This design was run with a modified .lib file in place of the original IHP SG13G2 PDK's. Gate delays, capacitances and power were changed (see the excerpt below), so these are not the results of the original IHP SG13G2. The PDK's .lef, .gds and wire RC files are unchanged.

## config.mk

```make
export PLATFORM = ihp-sg13g2
export DESIGN_NAME = global_bram_reader
export DESIGN_NICKNAME = d
export VERILOG_FILES = /design/src/rtl/global_bram_reader.sv
export SDC_FILE = /design/constraint.sdc
export NUM_CORES = 1
export LEC_CHECK = 0
export ABC_AREA = 1
export CAP_MARGIN = 10
export CORE_MARGIN = 20
export CORE_UTILIZATION = 55
export DETAILED_ROUTE_END_ITERATION = 7
export DONT_BUFFER_PORTS = 1
export LIB_FILES = /design/modified/sg13g2_stdcell_typ_1p20V_25C.lib
export PLACE_DENSITY = 0.73
export SLEW_MARGIN = 20
export SYNTH_ARGS = -nofsm -noshare
export SYNTH_HDL_FRONTEND = slang
export SYNTH_SLANG_ARGS = --single-unit
```

## constraint.sdc

```tcl
create_clock -name clk -period 3.06 [get_ports clk]
set_clock_uncertainty 0.05 [all_clocks]
set_input_delay 0.459 -clock clk [delete_from_list [all_inputs] [get_ports clk]]
set_output_delay 0.459 -clock clk [all_outputs]
set_load 0.02 [all_outputs]
```

## src/rtl/global_bram_reader.sv

```systemverilog
// Read-side streamer for the global BRAM: fetches a run of words starting at
// a base address and emits them in order on a valid/ready stream. A 2-entry
// output buffer absorbs the BRAM's 1-cycle read latency and back-pressure.
module global_bram_reader #(
  parameter int DATA_WIDTH = 12,
  parameter int ADDR_WIDTH = 9
) (
  input  logic                  clk,
  input  logic                  rst,
  input  logic                  start,
  input  logic [ADDR_WIDTH-1:0] base_addr,
  input  logic [ADDR_WIDTH:0]   length,
  output logic                  busy,
  output logic                  done,
  output logic                  rd_en,
  output logic [ADDR_WIDTH-1:0] rd_addr,
  input  logic [DATA_WIDTH-1:0] rd_data,
  output logic                  m_valid,
  output logic [DATA_WIDTH-1:0] m_data,
  output logic                  m_last,
  input  logic                  m_ready
);

  typedef enum logic [1:0] {S_IDLE, S_FETCH, S_DRAIN, S_FIN} state_t;

  localparam logic [ADDR_WIDTH:0] ONE = {{ADDR_WIDTH{1'b0}}, 1'b1};

  state_t                r_state, w_next;
  logic [ADDR_WIDTH-1:0] r_base;
  logic [ADDR_WIDTH:0]   r_len;
  logic [ADDR_WIDTH:0]   r_issued;
  logic                  r_inflight;
  logic                  r_infl_last;
  logic [DATA_WIDTH-1:0] r_buf0, r_buf1;
  logic                  r_last0, r_last1;
  logic [1:0]            r_occ;

  logic                  w_pop;
  logic                  w_issue_last;
  logic                  w_accept;
  logic [2:0]            w_level;

  // Buffer head drives the stream directly; no path from rd_data.
  assign m_valid      = (r_occ != 2'd0);
  assign m_data       = r_buf0;
  assign m_last       = m_valid & r_last0;
  assign busy         = (r_state != S_IDLE);
  assign done         = (r_state == S_FIN);
  assign rd_addr      = r_base + r_issued[ADDR_WIDTH-1:0];
  assign w_pop        = m_valid & m_ready;
  assign w_issue_last = (r_issued == (r_len - ONE));
  assign w_accept     = (r_state == S_IDLE) & start;
  // Words that will sit in the buffer next cycle, counting the read in flight.
  assign w_level      = {1'b0, r_occ} + {2'b00, r_inflight} - {2'b00, w_pop};

  // State register.
  always_ff @(posedge clk or posedge rst) begin
    if (rst) r_state <= S_IDLE;
    else     r_state <= w_next;
  end

  // Next-state and read-issue decision.
  always_comb begin
    w_next = r_state;
    rd_en  = 1'b0;
    case (r_state)
      S_IDLE: begin
        if (start) w_next = (length == '0) ? S_FIN : S_FETCH;
      end
      S_FETCH: begin
        rd_en = (w_level < 3'd2);
        if (rd_en && w_issue_last) w_next = S_DRAIN;
      end
      S_DRAIN: begin
        if (w_pop && m_last) w_next = S_FIN;
      end
      S_FIN: begin
        w_next = S_IDLE;
      end
      default: w_next = S_IDLE;
    endcase
  end

  // Transfer bookkeeping: captured request, issue count and in-flight read tag.
  always_ff @(posedge clk or posedge rst) begin
    if (rst) begin
      r_base      <= '0;
      r_len       <= '0;
      r_issued    <= '0;
      r_inflight  <= 1'b0;
      r_infl_last <= 1'b0;
    end else begin
      r_inflight  <= rd_en;
      r_infl_last <= rd_en & w_issue_last;
      if (w_accept) begin
        r_base   <= base_addr;
        r_len    <= length;
        r_issued <= '0;
      end else if (rd_en) begin
        r_issued <= r_issued + ONE;
      end
    end
  end

  // Two-entry FIFO: entry 0 is the head; returning read data is pushed behind it.
  always_ff @(posedge clk or posedge rst) begin
    if (rst) begin
      r_buf0  <= '0;
      r_buf1  <= '0;
      r_last0 <= 1'b0;
      r_last1 <= 1'b0;
      r_occ   <= 2'd0;
    end else begin
      case ({r_inflight, w_pop})
        2'b10: begin
          if (r_occ == 2'd0) begin
            r_buf0  <= rd_data;
            r_last0 <= r_infl_last;
          end else begin
            r_buf1  <= rd_data;
            r_last1 <= r_infl_last;
          end
          r_occ <= r_occ + 2'd1;
        end
        2'b01: begin
          r_buf0  <= r_buf1;
          r_last0 <= r_last1;
          r_occ   <= r_occ - 2'd1;
        end
        2'b11: begin
          if (r_occ == 2'd1) begin
            r_buf0  <= rd_data;
            r_last0 <= r_infl_last;
          end else begin
            r_buf0  <= r_buf1;
            r_last0 <= r_last1;
            r_buf1  <= rd_data;
            r_last1 <= r_infl_last;
          end
        end
        default: ;
      endcase
    end
  end

endmodule

```

## ihp-sg13g2_excerpts/config.mk

```make
# From ihp-sg13g2/config.mk (excerpt)
# A value set with ?= is a default, which the design's own settings replace.
export DONT_USE_CELLS += \
sg13g2_lgcp_1 \
sg13g2_sighold \
sg13g2_slgcp_1 \
sg13g2_dfrbp_2
export IO_PLACER_V ?= Metal2
export IO_PLACER_H ?= Metal3
export CORE_MARGIN ?= 17.5
export PLACE_DENSITY ?= 0.65
export MIN_ROUTING_LAYER    ?= Metal2
export MAX_ROUTING_LAYER    ?= Metal5
```

## ihp-sg13g2_excerpts/tech.lef

```lef
# From ihp-sg13g2/lef/sg13g2_tech.lef (excerpt)
LAYER Metal2
  TYPE ROUTING ;
  DIRECTION VERTICAL ;
  PITCH 0.48 ;
  WIDTH 0.20 ;
END Metal2
LAYER Metal3
  TYPE ROUTING ;
  DIRECTION HORIZONTAL ;
  PITCH 0.42 ;
  WIDTH 0.20 ;
END Metal3
LAYER Metal4
  TYPE ROUTING ;
  DIRECTION VERTICAL ;
  PITCH 0.48 ;
  WIDTH 0.20 ;
END Metal4
LAYER Metal5
  TYPE ROUTING ;
  DIRECTION HORIZONTAL ;
  PITCH 0.42 ;
  WIDTH 0.20 ;
END Metal5
# From ihp-sg13g2/lef/sg13g2_stdcell.lef (excerpt)
SITE CoreSite
  CLASS CORE ;
  SIZE 0.48 BY 3.78 ;
END CoreSite
```

## ihp-sg13g2_excerpts/setRC.tcl

```tcl
# From ihp-sg13g2/setRC.tcl (excerpt)
# kohm/um and pF/um, for estimates until the routed wires are extracted.
set_layer_rc -layer Metal2 -resistance 2.53519E-03 -capacitance 1.69121E-04
set_layer_rc -layer Metal3 -resistance 1.54329E-03 -capacitance 1.82832E-04
set_layer_rc -layer Metal4 -resistance 6.31424E-04 -capacitance 1.66454E-04
set_layer_rc -layer Metal5 -resistance 6.84051E-04 -capacitance 8.57431E-05
set_wire_rc -signal -resistance 2.07259E-03 -capacitance 1.73072E-04
set_wire_rc -clock -resistance 2.48603E-03 -capacitance 1.44812E-04
```

## ihp-sg13g2_excerpts/modified/cells.lib

```liberty
/* modified .lib (not the original values) */
/* Excerpt of the modified library that the flow read. Cells: for some kinds of gate, the type with
   the most total area after synthesis of run 1. It also covers part of the worst setup path after
   layout of run 1. Some of that path's arcs have their delay table, with only the index points near
   the path's slews and loads. Where several tables fit an arc's edges, the slowest sets its delay;
   tables that set no delay on this path are left out. The other tables are samples, cut to their
   first index points. Everything else is left out. */
/* /design/modified/sg13g2_stdcell_typ_1p20V_25C.lib (modified) */
library (sg13g2_stdcell_typ_1p20V_25C) {
  delay_model : table_lookup;
  capacitive_load_unit (1,pf);
  leakage_power_unit : "1pW";
  time_unit : "1ns";
  voltage_unit : "1V";
  nom_voltage : 1.2;
  power_lut_template (POWER_7x7ds1) {
    variable_1 : input_transition_time;
    variable_2 : total_output_net_capacitance;
  }
  lu_table_template (TIMING_DELAY_7x7ds1) {
    variable_1 : input_net_transition;
    variable_2 : total_output_net_capacitance;
  }
  power_lut_template (passive_POWER_7x1ds1) {
    variable_1 : input_transition_time;
  }
  cell (sg13g2_a21oi_1) {
    area : 9.072;
    cell_leakage_power : 190.032;
    pin (Y) {
      direction : "output";
      function : "!((A1*A2)+B1)";
      max_capacitance : 0.3;
      timing () {
        related_pin : "A1";
        timing_sense : negative_unate;
        timing_type : combinational;
        cell_rise (TIMING_DELAY_7x7ds1) {
          index_1 ("0.0186, 0.0966");
          index_2 ("0.001, 0.0234");
          values ( \
            "0.0436265, 0.166194", \
            "0.0675625, 0.196381" \
          );
        }
      }
    }
    pin (A1) {
      direction : "input";
      capacitance : 0.0039181;
    }
    pin (A2) {
      direction : "input";
      capacitance : 0.00396434;
    }
    pin (B1) {
      direction : "input";
      capacitance : 0.00374178;
    }
  }
  cell (sg13g2_and3_1) {
    area : 12.7008;
    cell_leakage_power : 173.061;
    pin (X) {
      direction : "output";
      function : "(A*B*C)";
      max_capacitance : 0.3;
      timing () {
        related_pin : "A";
        timing_sense : positive_unate;
        timing_type : combinational;
        cell_rise (TIMING_DELAY_7x7ds1) {
          index_1 ("0.0186, 0.0966");
          index_2 ("0.001, 0.0234, 0.039");
          values ( \
            "0.0728193, 0.134061, 0.169672", \
            "0.098577, 0.160233, 0.196076" \
          );
        }
      }
    }
    pin (A) {
      direction : "input";
      capacitance : 0.00225679;
    }
    pin (B) {
      direction : "input";
      capacitance : 0.00223782;
    }
    pin (C) {
      direction : "input";
      capacitance : 0.00224501;
    }
  }
  cell (sg13g2_buf_1) {
    area : 7.2576;
    cell_leakage_power : 223.944;
    pin (X) {
      direction : "output";
      function : "A";
      max_capacitance : 0.3;
      timing () {
        related_pin : "A";
        timing_sense : positive_unate;
        timing_type : combinational;
        cell_rise (TIMING_DELAY_7x7ds1) {
          index_1 ("0.0186, 0.0966");
          index_2 ("0.001, 0.0234, 0.039");
          values ( \
            "0.0511919, 0.118774, 0.163658", \
            "0.0854635, 0.153705, 0.198661" \
          );
        }
      }
    }
    pin (A) {
      direction : "input";
      capacitance : 0.00194652;
    }
  }
  cell (sg13g2_dfrbpq_1) {
    area : 48.9888;
    cell_leakage_power : 714.722;
    pin (Q) {
      direction : "output";
      function : "IQ";
      max_capacitance : 0.3;
      timing () {
        related_pin : "CLK";
        timing_sense : non_unate;
        timing_type : rising_edge;
        cell_rise (TIMING_DELAY_7x7ds1) {
          index_1 ("0.0186, 0.0966");
          index_2 ("0.0234, 0.039");
          values ( \
            "0.254789, 0.304603", \
            "0.298657, 0.348604" \
          );
        }
      }
    }
    pin (CLK) {
      direction : "input";
      capacitance : 0.00312974;
      internal_power () {
        rise_power (passive_POWER_7x1ds1) {
          index_1 ("0.0186, 0.0966, 0.174");
          values ( \
            "0.0119305, 0.0115133, 0.0115419" \
          );
        }
      }
    }
    pin (D) {
      direction : "input";
      capacitance : 0.00160417;
    }
    pin (RESET_B) {
      direction : "input";
      capacitance : 0.00574793;
    }
    ff (IQ,IQN) {
      clear : "RESET_B'";
      clocked_on : "CLK";
      next_state : "D";
    }
  }
  cell (sg13g2_inv_1) {
    area : 5.4432;
    cell_leakage_power : 126.636;
    pin (Y) {
      direction : "output";
      function : "!(A)";
      max_capacitance : 0.3;
      timing () {
        related_pin : "A";
        timing_sense : negative_unate;
        timing_type : combinational;
        cell_rise (TIMING_DELAY_7x7ds1) {
          index_1 ("0.0186, 0.0966, 0.174");
          index_2 ("0.001, 0.0234");
          values ( \
            "0.0207703, 0.0857459", \
            "0.0402317, 0.128653", \
            "0.0499539, 0.16264" \
          );
        }
      }
    }
    pin (A) {
      direction : "input";
      capacitance : 0.00326889;
    }
  }
  cell (sg13g2_mux2_1) {
    area : 18.144;
    cell_leakage_power : 295.607;
    pin (X) {
      direction : "output";
      function : "(!S*A0)+(S*A1)";
      max_capacitance : 0.3;
      timing () {
        related_pin : "A0";
        timing_sense : positive_unate;
        timing_type : combinational;
        cell_rise (TIMING_DELAY_7x7ds1) {
          index_1 ("0.0186, 0.0966");
          index_2 ("0.001, 0.0234");
          values ( \
            "0.0614324, 0.116346", \
            "0.0890472, 0.144219" \
          );
        }
      }
    }
    pin (A0) {
      direction : "input";
      capacitance : 0.00261372;
    }
    pin (A1) {
      direction : "input";
      capacitance : 0.00271153;
    }
    pin (S) {
      direction : "input";
      capacitance : 0.00474729;
    }
  }
  cell (sg13g2_nand2_1) {
    area : 7.2576;
    cell_leakage_power : 167.366;
    pin (Y) {
      direction : "output";
      function : "!(A*B)";
      max_capacitance : 0.3;
      timing () {
        related_pin : "A";
        timing_sense : negative_unate;
        timing_type : combinational;
        cell_rise (TIMING_DELAY_7x7ds1) {
          index_1 ("0.0186, 0.0966");
          index_2 ("0.001, 0.0234, 0.039");
          values ( \
            "0.0152211, 0.0581964, 0.0871643", \
            "0.0292828, 0.0867737, 0.116775" \
          );
        }
        cell_fall (TIMING_DELAY_7x7ds1) {
          index_1 ("0.0186, 0.0966, 0.174");
          index_2 ("0.001, 0.0234, 0.039");
          values ( \
            "0.0202, 0.0831751, 0.125882", \
            "0.0354639, 0.110951, 0.154219", \
            "0.0440677, 0.134803, 0.181027" \
          );
        }
      }
      timing () {
        related_pin : "B";
        timing_sense : negative_unate;
        timing_type : combinational;
        cell_fall (TIMING_DELAY_7x7ds1) {
          index_1 ("0.0186, 0.0966, 0.174");
          index_2 ("0.001, 0.0234");
          values ( \
            "0.0234908, 0.0858773", \
            "0.0399952, 0.11059", \
            "0.0495607, 0.131561" \
          );
        }
      }
      internal_power () {
        related_pin : "B";
        rise_power (POWER_7x7ds1) {
          index_1 ("0.0186, 0.0966, 0.174");
          index_2 ("0.001, 0.0234, 0.039");
          values ( \
            "0.00264705, 0.00284726, 0.00281376", \
            "0.00244003, 0.00266253, 0.00266958", \
            "0.00259791, 0.00257885, 0.0026292" \
          );
        }
      }
    }
    pin (A) {
      direction : "input";
      capacitance : 0.0024819;
    }
    pin (B) {
      direction : "input";
      capacitance : 0.00256118;
    }
  }
  cell (sg13g2_nor2_1) {
    area : 7.2576;
    cell_leakage_power : 88.7281;
    pin (Y) {
      direction : "output";
      function : "!(A+B)";
      max_capacitance : 0.3;
      timing () {
        related_pin : "A";
        timing_sense : negative_unate;
        timing_type : combinational;
        cell_rise (TIMING_DELAY_7x7ds1) {
          index_1 ("0.0186, 0.0966");
          index_2 ("0.001, 0.0234");
          values ( \
            "0.049079, 0.202313", \
            "0.0767644, 0.238727" \
          );
        }
      }
    }
    pin (A) {
      direction : "input";
      capacitance : 0.00258458;
    }
    pin (B) {
      direction : "input";
      capacitance : 0.0024812;
    }
  }
  cell (sg13g2_o21ai_1) {
    area : 9.072;
    cell_leakage_power : 145.636;
    pin (Y) {
      direction : "output";
      function : "!((A1+A2)*B1)";
      max_capacitance : 0.3;
      timing () {
        related_pin : "A1";
        timing_sense : negative_unate;
        timing_type : combinational;
        cell_rise (TIMING_DELAY_7x7ds1) {
          index_1 ("0.0186, 0.0966, 0.174");
          index_2 ("0.001, 0.0234, 0.039");
          values ( \
            "0.0447838, 0.14983, 0.221759", \
            "0.0638834, 0.171541, 0.24366", \
            "0.0763023, 0.190123, 0.262505" \
          );
        }
      }
      internal_power () {
        related_pin : "B1";
        rise_power (POWER_7x7ds1) {
          index_1 ("0.0186, 0.0966");
          index_2 ("0.001, 0.0234, 0.039");
          values ( \
            "0.00195054, 0.00254204, 0.00253326", \
            "0.0017739, 0.00227019, 0.00231508" \
          );
        }
      }
    }
    pin (A1) {
      direction : "input";
      capacitance : 0.00289953;
    }
    pin (A2) {
      direction : "input";
      capacitance : 0.00287292;
    }
    pin (B1) {
      direction : "input";
      capacitance : 0.00276028;
    }
  }
  cell (sg13g2_xnor2_1) {
    area : 14.5152;
    pin (Y) {
      direction : "output";
      function : "!(A^B)";
      max_capacitance : 0.3;
      timing () {
        related_pin : "B";
        timing_sense : non_unate;
        timing_type : combinational;
        cell_rise (TIMING_DELAY_7x7ds1) {
          index_1 ("0.0186, 0.0966");
          index_2 ("0.0234, 0.039, 0.0648");
          values ( \
            "0.209044, 0.31347, 0.485874", \
            "0.250819, 0.355582, 0.528122" \
          );
        }
      }
    }
    pin (A) {
      direction : "input";
      capacitance : 0.00522826;
    }
    pin (B) {
      direction : "input";
      capacitance : 0.00473213;
    }
  }
  cell (sg13g2_xor2_1) {
    area : 14.5152;
    cell_leakage_power : 210.691;
    pin (X) {
      direction : "output";
      function : "(A^B)";
      max_capacitance : 0.3;
      timing () {
        related_pin : "B";
        timing_sense : positive_unate;
        timing_type : combinational;
        when : "!A";
        cell_rise (TIMING_DELAY_7x7ds1) {
          index_1 ("0.0186, 0.0966, 0.174");
          index_2 ("0.001, 0.0234");
          values ( \
            "0.0868362, 0.235883", \
            "0.123164, 0.27473", \
            "0.147863, 0.299517" \
          );
        }
      }
    }
    pin (A) {
      direction : "input";
      capacitance : 0.0053431;
    }
    pin (B) {
      direction : "input";
      capacitance : 0.00477612;
    }
  }
}
```

# results with the modified .lib
Word-level counts from Yosys, hierarchy flattened
Cells that the tools add are included.
{"block": "word_totals", "ram_bits": 0, "memories": 0, "out_inout_bits": 26, "word_cells": 72, "romBits": 0, "latchBits": 0, "inputBits": 35, "reg_bits": 61}
{"block": "classes", "n_lt_le_gt_ge": 1, "n_mux": 21, "eq_ne": 14, "reduce_logical": 14, "addsub": 7, "n_bitwise": 4, "div": 0, "shift": 0, "n_mul": 0}
{"op": "two-way mux 12 bit", "count": 4}
{"op": "case mux 12 bit (3 select lines)", "count": 1}
{"op": "case mux 12 bit (2 select lines)", "count": 1}
{"op": "two-way mux 10 bit", "count": 2}
{"op": "!= test 2 bit, second input constant", "count": 6}
{"op": "adder 10 x 1 -> 10 bit, second input constant", "count": 1}
{"op": "equality test 10 bit", "count": 1}
{"op": "zero test 10 bit", "count": 1}
{"op": "nonzero test 2 bit", "count": 5}
{"op": "subtractor 10 x 1 -> 10 bit, second input constant", "count": 1}
{"op": "adder 9 bit", "count": 1}
{"op": "equality test 2 bit, second input constant", "count": 4}
{"op": "two-way mux 2 bit", "count": 4}
{"op": "case mux 2 bit (4 select lines)", "count": 1}
{"op": "equality test 2 x 1 -> 1 bit, second input constant", "count": 3}
{"op": "AND reduction 3 bit", "count": 2}
{"op": "two-way mux 1 bit", "count": 5}
{"op": "bitwise AND 1 bit", "count": 4}
{"op": "zero test 2 bit", "count": 2}
{"op": "case mux 2 bit (2 select lines)", "count": 1}
{"op": "adder 2 x 1 -> 3 bit", "count": 1}
{"op": "less-than comparator 3 x 2 -> 1 bit, second input constant", "count": 1}
{"op": "case mux 1 bit (3 select lines)", "count": 1}
{"op": "nonzero test 3 bit", "count": 1}
{"op": "6 further kinds", "count": 7}

Depth between registers and ports, before layout
Gate-level depths: netlist of run 1.
{"block": "depth", "word_depth": 7, "depth_mapped": 14, "mapped_depth_nobuf": 14}

Worst setup path before layout of run 1
Ideal clock, no wire load.
{"block": "synth_timing", "path_type": "reg-to-output", "startpoint": "reg r_issued[2]", "endpoint": "out rd_addr[7]", "arrival_ps": 853, "required_ps": 2551, "stages_incl_launch_ff": 11, "setup_slack_ps": 1698, "n_path_buf": 0, "path_cell_list": "dfrbpq_1 xor2_1 nand2_1 nand2_1 nand2_1 nand3_1 nand3_1 nand2_1 nand2_1 nand2_1 xnor2_1"}
{"block": "synth_via", "elab_chain_cells": 1}
{"element": "start: declaration", "line": "31", "source": "logic [ADDR_WIDTH:0] r_issued;"}
{"element": "start signal: assignment", "line": "100", "source": "r_issued <= r_issued + ONE;"}
{"element": "adder 9 bit", "line": "49", "source": "assign rd_addr = r_base + r_issued[ADDR_WIDTH-1:0];"}
{"element": "end: declaration", "line": "16", "source": "output logic [ADDR_WIDTH-1:0] rd_addr,"}
No other way between the ends.

Final worst setup path of run 1
Ends and elaborated chain as after synthesis.

Use of the excerpt's cells after synthesis of run 1
{"lib_cell": "dfrbpq_1", "count": 61, "area_um2": 2988.3}
{"lib_cell": "nand2_1", "count": 89, "area_um2": 645.9}
{"lib_cell": "o21ai_1", "count": 42, "area_um2": 381.0}
{"lib_cell": "mux2_1", "count": 20, "area_um2": 362.9}
{"lib_cell": "inv_1", "count": 65, "area_um2": 353.8}
{"lib_cell": "xor2_1", "count": 10, "area_um2": 145.2}
{"lib_cell": "xnor2_1", "count": 7, "area_um2": 101.6}
{"lib_cell": "buf_1", "count": 9, "area_um2": 65.3}
{"lib_cell": "nor2_1", "count": 8, "area_um2": 58.1}
{"lib_cell": "a21oi_1", "count": 4, "area_um2": 36.3}
{"lib_cell": "and3_1", "count": 1, "area_um2": 12.7}
{"lib_cell": "other types (10)", "count": 85, "area_um2": 811.0}
{"lib_cell": "total", "count": 401, "area_um2": 5962.1}

Cell delays on the worst setup path of the routed design of run 1
Extracted parasitics: loads include the wires, and delays are computed at the effective capacitance, not at the whole load.
{"block": "layout_launch", "path_type": "reg-to-output", "launch_clk_at_ns": 0.3145}
{"lib_cell": "dfrbpq_1", "arc": "CLK->Q", "edge_in_out": "rise->rise", "input_wire_delay_ns": 0.0000, "in_slew_ns": 0.0306, "load_cap_pF": 0.0251, "cell_delay_ns": 0.2668}
{"lib_cell": "xor2_1", "arc": "B->X", "edge_in_out": "rise->rise", "input_wire_delay_ns": 0.0002, "in_slew_ns": 0.1238, "load_cap_pF": 0.0113, "cell_delay_ns": 0.2017}
{"lib_cell": "nand2_1", "arc": "B->Y", "edge_in_out": "rise->fall", "input_wire_delay_ns": 0.0001, "in_slew_ns": 0.1382, "load_cap_pF": 0.0030, "cell_delay_ns": 0.0519}
{"lib_cell": "nand2_1", "arc": "A->Y", "edge_in_out": "fall->rise", "input_wire_delay_ns": 0.0000, "in_slew_ns": 0.0286, "load_cap_pF": 0.0098, "cell_delay_ns": 0.0346}
{"lib_cell": "nand2_1", "arc": "A->Y", "edge_in_out": "rise->fall", "input_wire_delay_ns": 0.0001, "in_slew_ns": 0.0350, "load_cap_pF": 0.0067, "cell_delay_ns": 0.0400}
{"lib_cell": "nand3_1", "arc": "A->Y", "edge_in_out": "fall->rise", "input_wire_delay_ns": 0.0000, "in_slew_ns": 0.0397, "load_cap_pF": 0.0059, "cell_delay_ns": 0.0315}
{"lib_cell": "nand3_1", "arc": "A->Y", "edge_in_out": "rise->fall", "input_wire_delay_ns": 0.0000, "in_slew_ns": 0.0310, "load_cap_pF": 0.0041, "cell_delay_ns": 0.0450}
{"lib_cell": "nand2_1", "arc": "A->Y", "edge_in_out": "fall->rise", "input_wire_delay_ns": 0.0000, "in_slew_ns": 0.0434, "load_cap_pF": 0.0124, "cell_delay_ns": 0.0438}
{"lib_cell": "nand2_1", "arc": "A->Y", "edge_in_out": "rise->fall", "input_wire_delay_ns": 0.0002, "in_slew_ns": 0.0424, "load_cap_pF": 0.0093, "cell_delay_ns": 0.0495}
{"lib_cell": "nand2_1", "arc": "A->Y", "edge_in_out": "fall->rise", "input_wire_delay_ns": 0.0001, "in_slew_ns": 0.0494, "load_cap_pF": 0.0057, "cell_delay_ns": 0.0310}
{"lib_cell": "xnor2_1", "arc": "B->Y", "edge_in_out": "rise->rise", "input_wire_delay_ns": 0.0000, "in_slew_ns": 0.0263, "load_cap_pF": 0.0239, "cell_delay_ns": 0.2162}
{"block": "layout_path_end", "arrival_ns": 1.3277, "required_ns": 2.5510, "setup_slack_ns": 1.2233}

# results with the modified .lib
==> flow_summary.toml, run 1 <==
[placement]
dpl_worst_slack_ns = 1.43
portBuffers = 0
dp.cells = 412
dp_hpwl_um = 7880
place_area_um2 = 6040
gp_routability_congestion = 0.528

[power_and_ir_drop]
p_leak_nw = 390
power.share.clock_pct = 17.0
p_per_area_nw_per_um2 = 552
p_sw_mw = 0.962
power_mw = 3.56
p_sw_share_pct = 27.0
pwr-share-comb_pct = 30.7
worst_ir_drop_vdd_uv = 4490
power_frac_seq_pct = 52.3
intPower_mw = 2.60

[layout]
final_area_um2 = 6450
antenna_cells = 0
stdcell_count = 432
final.fill_count = 529
drive_gt1_share_pct = 5.56
area_growth_pct = 8.16
final_core_util_pct = 63.3
nets = 466

[worst_hold_path]
hold_path.class = "in -> reg"

[synthesis]
yosysWarnings = 1
syn_avg_cell_area_um2 = 14.9
ys_top_cells_by_area = "dfrbpq_1 (50%), nand2_1 (11%), o21ai_1 (6.4%), mux2_1 (6.1%), inv_1 (5.9%)"
synthesis.area_um2 = 5960
synth_nets = 436
synth_top_area_share_pct = 50.1
ys_seq_elements = 61
yosysTopAreaCell = "dfrbpq_1"
yosysUniqueCellTypes = 21
yosysSeqAreaShare_pct = 50.1
synthTopCellsByCount = "nand2_1 (89), inv_1 (65), dfrbpq_1 (61)"
ys.flop_type = "dfrbpq_1"
synthMostInstantiatedCell = "nand2_1"
syn_inst = 401

[routing]
num_vias = 2549
routedWlPerCell_um = 23.0
postRouteAntennaNets = 0
drc = 0
firstDrtPassIters = 4
via_per_inst = 5.90
drt_iter0_markers = 117
routed_wl_um = 9940

[critical_path]
r2r_slack_ns = 1.80
critPathKind = "reg -> out"
cp_data_required_time_ns = 2.55
cpMaxStageDelayCell = "dfrbpq_1"
cp_max_fo = 5
start_kind = "flop"
cp.arrival_ns = 1.33
path_common_cell = "nand2_1"
worstPathCellList = "xor2_1, nand2_1, nand2_1, nand2_1, nand3_1, nand3_1, nand2_1, nand2_1, nand2_1, xnor2_1"
slowest_delay_ns = 0.27
endpoint_kind = "output pin"

[timing]
whs_ns = 0.171
finalWorstSetupSlack_ns = 1.22
drv_fanout = 1
setup_tns_ns = 0
rsz0062_at_grt = "false"
slew_viol_final = 0
fin_crit_ns = 1.84
relSlewSlack_pct = 89.1
period_share_pct = 60.0
fmax_mhz = 544
tightest_slew_ns = 0.272
hold_violations = 0
finalSetupViolCount = 0

[clock_tree]
cts_buffers = 17
hold_buffers = 0
cts_setup_buffers = 0
cts.path.max_buffers = 2
cts-htree-levels = 4
clkTransAtPathRegs_ns = 0.03
cts_root_buffer = "buf_4"
clk_latency_ns = 0.32
cts_resized = 0
cts_tree = "built"
cts.sinks = 61

[floorplan]
die_y_um = 144
io_pins = 61
start_util_pct = 58.5
core_um2 = 10200
design.die.area_um2 = 20800
rows = 26
die-width_um = 144
tap_cells = 0

[global_routing]
antenna_found_initial = 0
grt_pass1_wl_um = 15800
grt_overflow = 0
grt_max_degree = 17
grt_usage_pct = 6.67
grt_pass1_vias = 2609

[outcome]
status = "finished, violations left"
violations = "fanout limit"

[flow_run]
drv_cap = 0
-- layout make-up --
class	count	area, µm²	share of cell area, %
Multi-Input combinational cell	263	2520	39.1
Timing Repair Buffer	21	152	2.36
Sequential cell	61	2990	46.3
Inverter	67	376	5.82
Clock buffer	17	392	6.08
Clock inverter	3	16.3	0.253
-- critical path: cells and delay by family (launching register included) --
kind	cells	cell delay, ns
flip-flops	1	0.27
AND/OR/NAND/NOR	8	0.31
XOR/XNOR	2	0.42
-- flip-flops by register name (all words and copies together), names as in the netlist --
name and cells:
m_data 12, r_base 9, r_buf1 12, r_infl_last 1, r_inflight 1, r_issued 10, r_last0 1, r_last1 1
r_len 10, r_occ 2, r_state 2
-- layout by cell type (no fill, tap or decap) --
cell | netlist | layout
and3_1 | 1 | 1
inv_4 | 2 | 2
o21ai_1 | 42 | 42
nand2_1 | 89 | 89
mux2_1 | 20 | 20
buf_4 | 0 | 1
nor2_2 | 2 | 2
nand3b_1 | 3 | 3
nor3_1 | 1 | 1
nand2b_1 | 32 | 32
buf_1 | 9 | 21
a21oi_1 | 4 | 4
xnor2_1 | 7 | 7
nor2_1 | 8 | 8
nand4_1 | 6 | 6
nor3_2 | 1 | 1
inv_1 | 65 | 68
nand2_2 | 2 | 2
nand3_1 | 35 | 35
dfrbpq_1 | 61 | 61
xor2_1 | 10 | 10
buf_8 | 0 | 16
-- layer usage --
metal	routed length [µm]	GRT usage, %
Metal5	0	0
Metal4	132	0
Metal3	4590	11.0
Metal2	5210	16.3
-- path summary, 6_finish.rpt --
| kind | endpoint | startpoint | cells after the start |
|---|---|---|---|
| worst max-delay path | rd_addr[7] | r_issued[2]$_DFFE_PP0P_ | 10 |
| worst min-delay path | r_len[3]$_DFFE_PP0P_ | length[3] | 2 |
| worst max register to register | r_issued[6]$_DFFE_PP0P_ | r_inflight$_DFF_PP0_ | 11 |
| worst min register to register | r_len[9]$_DFFE_PP0P_ | r_len[9]$_DFFE_PP0P_ | 2 |
| max in group asynchronous | r_len[1]$_DFFE_PP0P_ | rst | 4 |
| min in group asynchronous | m_data[2]$_DFFE_PP0P_ | rst | 1 |
-- kinds of logic (layout without fill, tap and decap cells) --
kind of cell	count (synthesis)	in the layout	synth area share, %
and+or+nand+nor	180	180	25.1
xor gates and xnor gates	17	17	4.14
muxes	20	20	6.09
AOI/OAI and AO/OA	46	46	7.00
DFF	61	61	50.1
buffers and inverters	77	108	7.55
-- power by group through the flow --
stage / clock network (mW) / registers (mW) / logic (mW)
CTS: 0.616 / 1.87 / 1.10
floorplan: 0 / 1.83 / 0.934
global route: 0.644 / 1.90 / 1.21
detailed placement: 0 / 1.88 / 1.09
finish: 0.606 / 1.86 / 1.09
global placement: 0 / 1.87 / 1.08
Power figures use the tool's default switching activity.
==> inputs of run 2 (changes only) <==
Settings changed: ABC_AREA 1 to 0.
Clock period 3.06 ns to 1.8 ns, I/O delays scaled along.
# results with the modified .lib
==> run 2 against run 1 <==
The run still ends with fanout limit unresolved; critical path depth down 2; clock-buffer cell count unchanged; synthesized cell count down 26%; largest cell class unchanged.
==> flow_summary.toml, run 2 <==
[outcome]
status = "finished, violations left"
violations = "fanout limit"

[synthesis]
yosysWarnings = 1
syn_inst = 295
yosysUniqueCellTypes = 34
ys_seq_elements = 61
synth_top_area_share_pct = 50.2
yosysTopAreaCell = "dfrbpq_1"
synthTopCellsByCount = "dfrbpq_1 (61), mux2_1 (61), nor2_1 (24)"
synthesis.area_um2 = 5960
ys_top_cells_by_area = "dfrbpq_1 (50%), mux2_1 (19%), xnor2_1 (5.6%), nor2_1 (2.9%), xor2_1 (2.7%)"
ys.flop_type = "dfrbpq_1"
syn_avg_cell_area_um2 = 20.2
yosysSeqAreaShare_pct = 50.2
synth_nets = 330

[clock_tree]
cts_tree = "built"
cts_buffers = 17
cts-htree-levels = 4
clkTransAtPathRegs_ns = 0.03
cts.path.max_buffers = 2
cts_root_buffer = "buf_4"
cts.sinks = 61
clk_latency_ns = 0.32

[layout]
drive_gt1_share_pct = 10.1
mostFrequentLayoutCells = "mux2_1 (61), dfrbpq_1 (53), buf_1 (27)"
final_core_util_pct = 66.9
nets = 391
area_growth_pct = 14.4
layout_commonest_cell = "mux2_1"
antenna_cells = 0

[timing]
fin_crit_ns = 1.74
finalSetupViolCount = 0
fmax_mhz = 574
rsz0062_at_grt = "true"
hold_violations = 0
setup_tns_ns = 0
period_share_pct = 96.8
drv_fanout = 1
relSlewSlack_pct = 83.6
tightest_slew_ns = 0.412
whs_ns = 0.0197
slew_viol_final = 0
finalWorstSetupSlack_ns = 0.0583

[power_and_ir_drop]
power_mw = 6.50
p_per_area_nw_per_um2 = 953
power.share.clock_pct = 15.8
p_leak_nw = 382
pwr-share-comb_pct = 33.9
power_frac_seq_pct = 50.3
p_sw_mw = 1.63
worst_ir_drop_vdd_uv = 6750
intPower_mw = 4.87
p_sw_share_pct = 25.0

[global_routing]
grt_max_degree = 17
antenna_found_initial = 0
grt_pass1_vias = 2237
grt_pass1_wl_um = 15000
grt_overflow = 0
grt_usage_pct = 6.48

[routing]
drc = 0
num_vias = 2266
postRouteAntennaNets = 0
via_per_inst = 6.35
drt_iter0_markers = 142
routedWlPerCell_um = 28.2
routed_wl_um = 10100
firstDrtPassIters = 4

[floorplan]
io_pins = 61
die_y_um = 144
start_util_pct = 58.5
rows = 26
core_um2 = 10200
tap_cells = 0
die-width_um = 144
design.die.area_um2 = 20800

[critical_path]
endpoint_kind = "output pin"
critPathKind = "reg -> out"
start_kind = "flop"
cp_data_required_time_ns = 1.48
cp.arrival_ns = 1.42
cp_max_fo = 4

[placement]
portBuffers = 0
gp_routability_congestion = 0.514
dp_hpwl_um = 7420
dpl_worst_slack_ns = 0.259

[worst_hold_path]
hold_path.class = "in -> reg"

[flow_run]
drv_cap = 0
[run 2: path summary, 6_finish.rpt]
path / depth (start not counted) / to / start / slack (ns)
worst max register to register: 6 / r_state[0]$_DFFE_PP0P_ / r_len[1]$_DFFE_PP0P_ / 0.46
worst min register to register: 1 / r_last1$_DFFE_PP0P_ / r_last1$_DFFE_PP0P_ / 0.28
max in group asynchronous: 3 / r_issued[5]$_DFFE_PP0P_ / rst / 1.03
min in group asynchronous: 1 / r_len[2]$_DFFE_PP0P_ / rst / 0.11
worst max-delay path: 8 / rd_addr[6] / r_base[3]$_DFFE_PP0P_ / 0.06
worst min-delay path: 1 / r_buf1[11]$_DFFE_PP0P_ / rd_data[11] / 0.02
[run 2: kinds of logic (layout without fill, tap and decap cells)]
kind of cell | Yosys count | after routing | share of synthesized area (%)
xor+xnor | 34 | 34 | 8.28
flops | 61 | 61 | 50.2
mux | 61 | 61 | 18.6
simple gates | 86 | 86 | 13.6
compound gates | 29 | 29 | 4.99
buf+inv | 24 | 86 | 4.39
[run 2: layer usage]
layer	track usage, %	routed length, µm	up-vias	share of wire [%]
Metal5	0	0	-	0
Metal4	0	140	0	1.4
Metal3	10.2	4430	32	44
Metal2	16.4	5500	1035	55
Metal1	-	-	1199	-
[run 2: area by class of cell]
| class | instances | area [µm²] |
|---|---|---|
| clock buffers | 17 | 392 |
| clock inverters | 3 | 16.3 |
| fillers | 439 | 3370 |
| inverters | 10 | 56.2 |
| multi-input cells | 210 | 2710 |
| flip-flops and latches | 61 | 3000 |
| repair buffers | 56 | 640 |
[run 2: repair_timing]
item                                    in CTS  in global routing
resized for setup                            2                  6
gates cloned                                 0                  0
hold buffers                                 2                 23
pin swaps                                    4                  6
endpoints found under the setup margin       3                  4
hold endpoints to repair                     2                 23
setup buffers                                5                  6
[run 2: stage by stage]
stage,area (µm²),instances
after floorplan,5960,295
after global placement,5900,301
after detailed placement,5900,301
after CTS,6390,328
after global routing,6820,357
final,6820,357
[run 2: power by group through the flow]
| stage | logic, mW | registers (mW) | clock network (mW) |
|---|---|---|---|
| final | 2.20 | 3.27 | 1.03 |
| after global routing | 2.38 | 3.33 | 1.10 |
| after CTS | 2.16 | 3.27 | 1.05 |
| after detailed placement | 2.09 | 3.30 | 0 |
| after global placement | 2.07 | 3.27 | 0 |
| after floorplan | 1.96 | 3.16 | 0 |
[run 2: critical path, stage by stage (launching register included)]
cell and delay [ns]:
dfrbpq_2 0.23, nor2_2 0.12, buf_1 0.12, o21ai_1 0.05, o21ai_1 0.12, buf_2 0.13
nor2b_1 0.04, o21ai_1 0.06, xnor2_1 0.23
==> inputs of run 3 (changes only) <==
Clock period 1.8 ns to 2.3 ns, I/O delays scaled along.
# results with the modified .lib
==> run 3 against run 2 <==
The flow still finishes with violations (fanout limit); clock power shrank 21%; flip-flop and latch count is the same; critical path depth shrank 2; wire length shrank 7.3%; die area is the same; cell count shrank 9.2%; worst setup slack gained 0.30 ns; register-to-register slack gained 0.46 ns; largest power group unchanged.
==> flow_summary.toml, run 3 (synthesis gave the netlist of run 2 again) <==
[power_and_ir_drop]
power.share.clock_pct = 16.3
intPower_mw = 3.75
p_sw_share_pct = 25.0
power_frac_seq_pct = 51.1
p_sw_mw = 1.25
pwr-share-comb_pct = 32.7
p_per_area_nw_per_um2 = 790
worst_ir_drop_vdd_uv = 9410
power_mw = 5.00
p_leak_nw = 396

[layout]
drive_gt1_share_pct = 7.10
area_growth_pct = 6.18
nets = 358
final_core_util_pct = 62.1
stdcell_count = 324
antenna_cells = 0
mostFrequentLayoutCells = "mux2_1 (61), dfrbpq_1 (61), nor2_1 (24)"
final.fill_count = 489
final_area_um2 = 6330

[placement]
portBuffers = 0
dp_hpwl_um = 7370
dp.cells = 304
gp_routability_congestion = 0.519
dpl_worst_slack_ns = 0.672
place_area_um2 = 5920

[global_routing]
grt_overflow = 0
grt_max_degree = 17
grt_usage_pct = 6.44
grt_pass1_vias = 2229
metal4_usage_pct = 0
grt_pass1_wl_um = 14800
use_metal2_pct = 15.9
top_usage_layer = "Metal2"
use_metal3_pct = 10.5
antenna_found_initial = 0

[flow_run]
drv_cap = 0

[timing]
tightest_slew_ns = 0.313
finalSetupViolCount = 0
fin_crit_ns = 1.95
fmax_mhz = 514
drv_fanout = 1
whs_ns = 0.0485
rsz0062_at_grt = "false"
period_share_pct = 84.6
slew_viol_final = 0
finalWorstSetupSlack_ns = 0.354
hold_violations = 0
setup_tns_ns = 0
relSlewSlack_pct = 87.5

[critical_path]
critPathKind = "reg -> out"
start_kind = "flop"
cp_data_required_time_ns = 1.90
cp.arrival_ns = 1.55
endpoint_kind = "output pin"
reg2reg_depth = 6
cp_max_fo = 8

[floorplan]
core_um2 = 10200
die-width_um = 144
start_util_pct = 58.5
io_pins = 61
design.die.area_um2 = 20800
tap_cells = 0
die_y_um = 144
rows = 26

[clock_tree]
clkTransAtPathRegs_ns = 0.03
cts_resized = 0
cts.sinks = 61
hold_buffers = 0
cts_setup_buffers = 0
cts-htree-levels = 4
cts.path.max_buffers = 2
cts_tree = "built"
cts_root_buffer = "buf_4"
clk_latency_ns = 0.33
cts_buffers = 17

[routing]
postRouteAntennaNets = 0
routed_wl_um = 9330
routedWlPerCell_um = 28.8
via_per_inst = 6.41
firstDrtPassIters = 4
drc = 0
drt_iter0_markers = 91
num_vias = 2077

[worst_hold_path]
hold_path.class = "in -> reg"
min_path_cells = 2

[outcome]
status = "finished, violations left"
violations = "fanout limit"
-- run 3: power by group through the flow --
stage	Combinational [mW]	Sequential, mW	Clock, mW
2_1_floorplan	1.54	2.48	0
3_3_place_gp	1.62	2.56	0
3_5_place_dp	1.64	2.58	0
4_1_cts	1.65	2.56	0.826
5_1_grt	1.76	2.60	0.865
6_report	1.63	2.55	0.815
-- run 3: per-layer routing --
metal   routed length [µm]  part of all wire (%)  up-vias
Metal4                 117                   1.3        0
Metal1                   -                     -     1132
Metal3                4240                    45       24
Metal2                4970                    53      921
Metal5                   0                     0        -
-- run 3: critical path, cell delays in order, from the launching register on --
cell	delay (ns)
dfrbpq_1	0.32
nor2_2	0.11
nor4_2	0.19
o21ai_1	0.16
a221oi_1	0.15
a21oi_1	0.06
xnor2_1	0.23
-- run 3: cell type report --
cell class                 count  area [µm²]  area share [%]
clock buffer                  17         392            6.19
clock inverter                 3        16.3           0.258
inverter                      10        54.4           0.860
multi-input combinational    210        2710            42.8
sequential                    61        2990            47.2
timing repair buffer          23         167            2.64
-- run 3: path summary, 6_finish.rpt --
kind | startpoint | end | slack (ns)
max | r_issued[3]$_DFFE_PP0P_ | rd_addr[8] | 0.35
min | base_addr[7] | r_base[7]$_DFFE_PP0P_ | 0.05
max reg2reg | r_inflight$_DFF_PP0_ | m_data[6]$_DFFE_PP0P_ | 0.92
min reg2reg | r_buf1[8]$_DFFE_PP0P_ | r_buf1[8]$_DFFE_PP0P_ | 0.28
max in group asynchronous | rst | r_issued[9]$_DFFE_PP0P_ | 1.31
min in group asynchronous | rst | m_data[7]$_DFFE_PP0P_ | 0.23
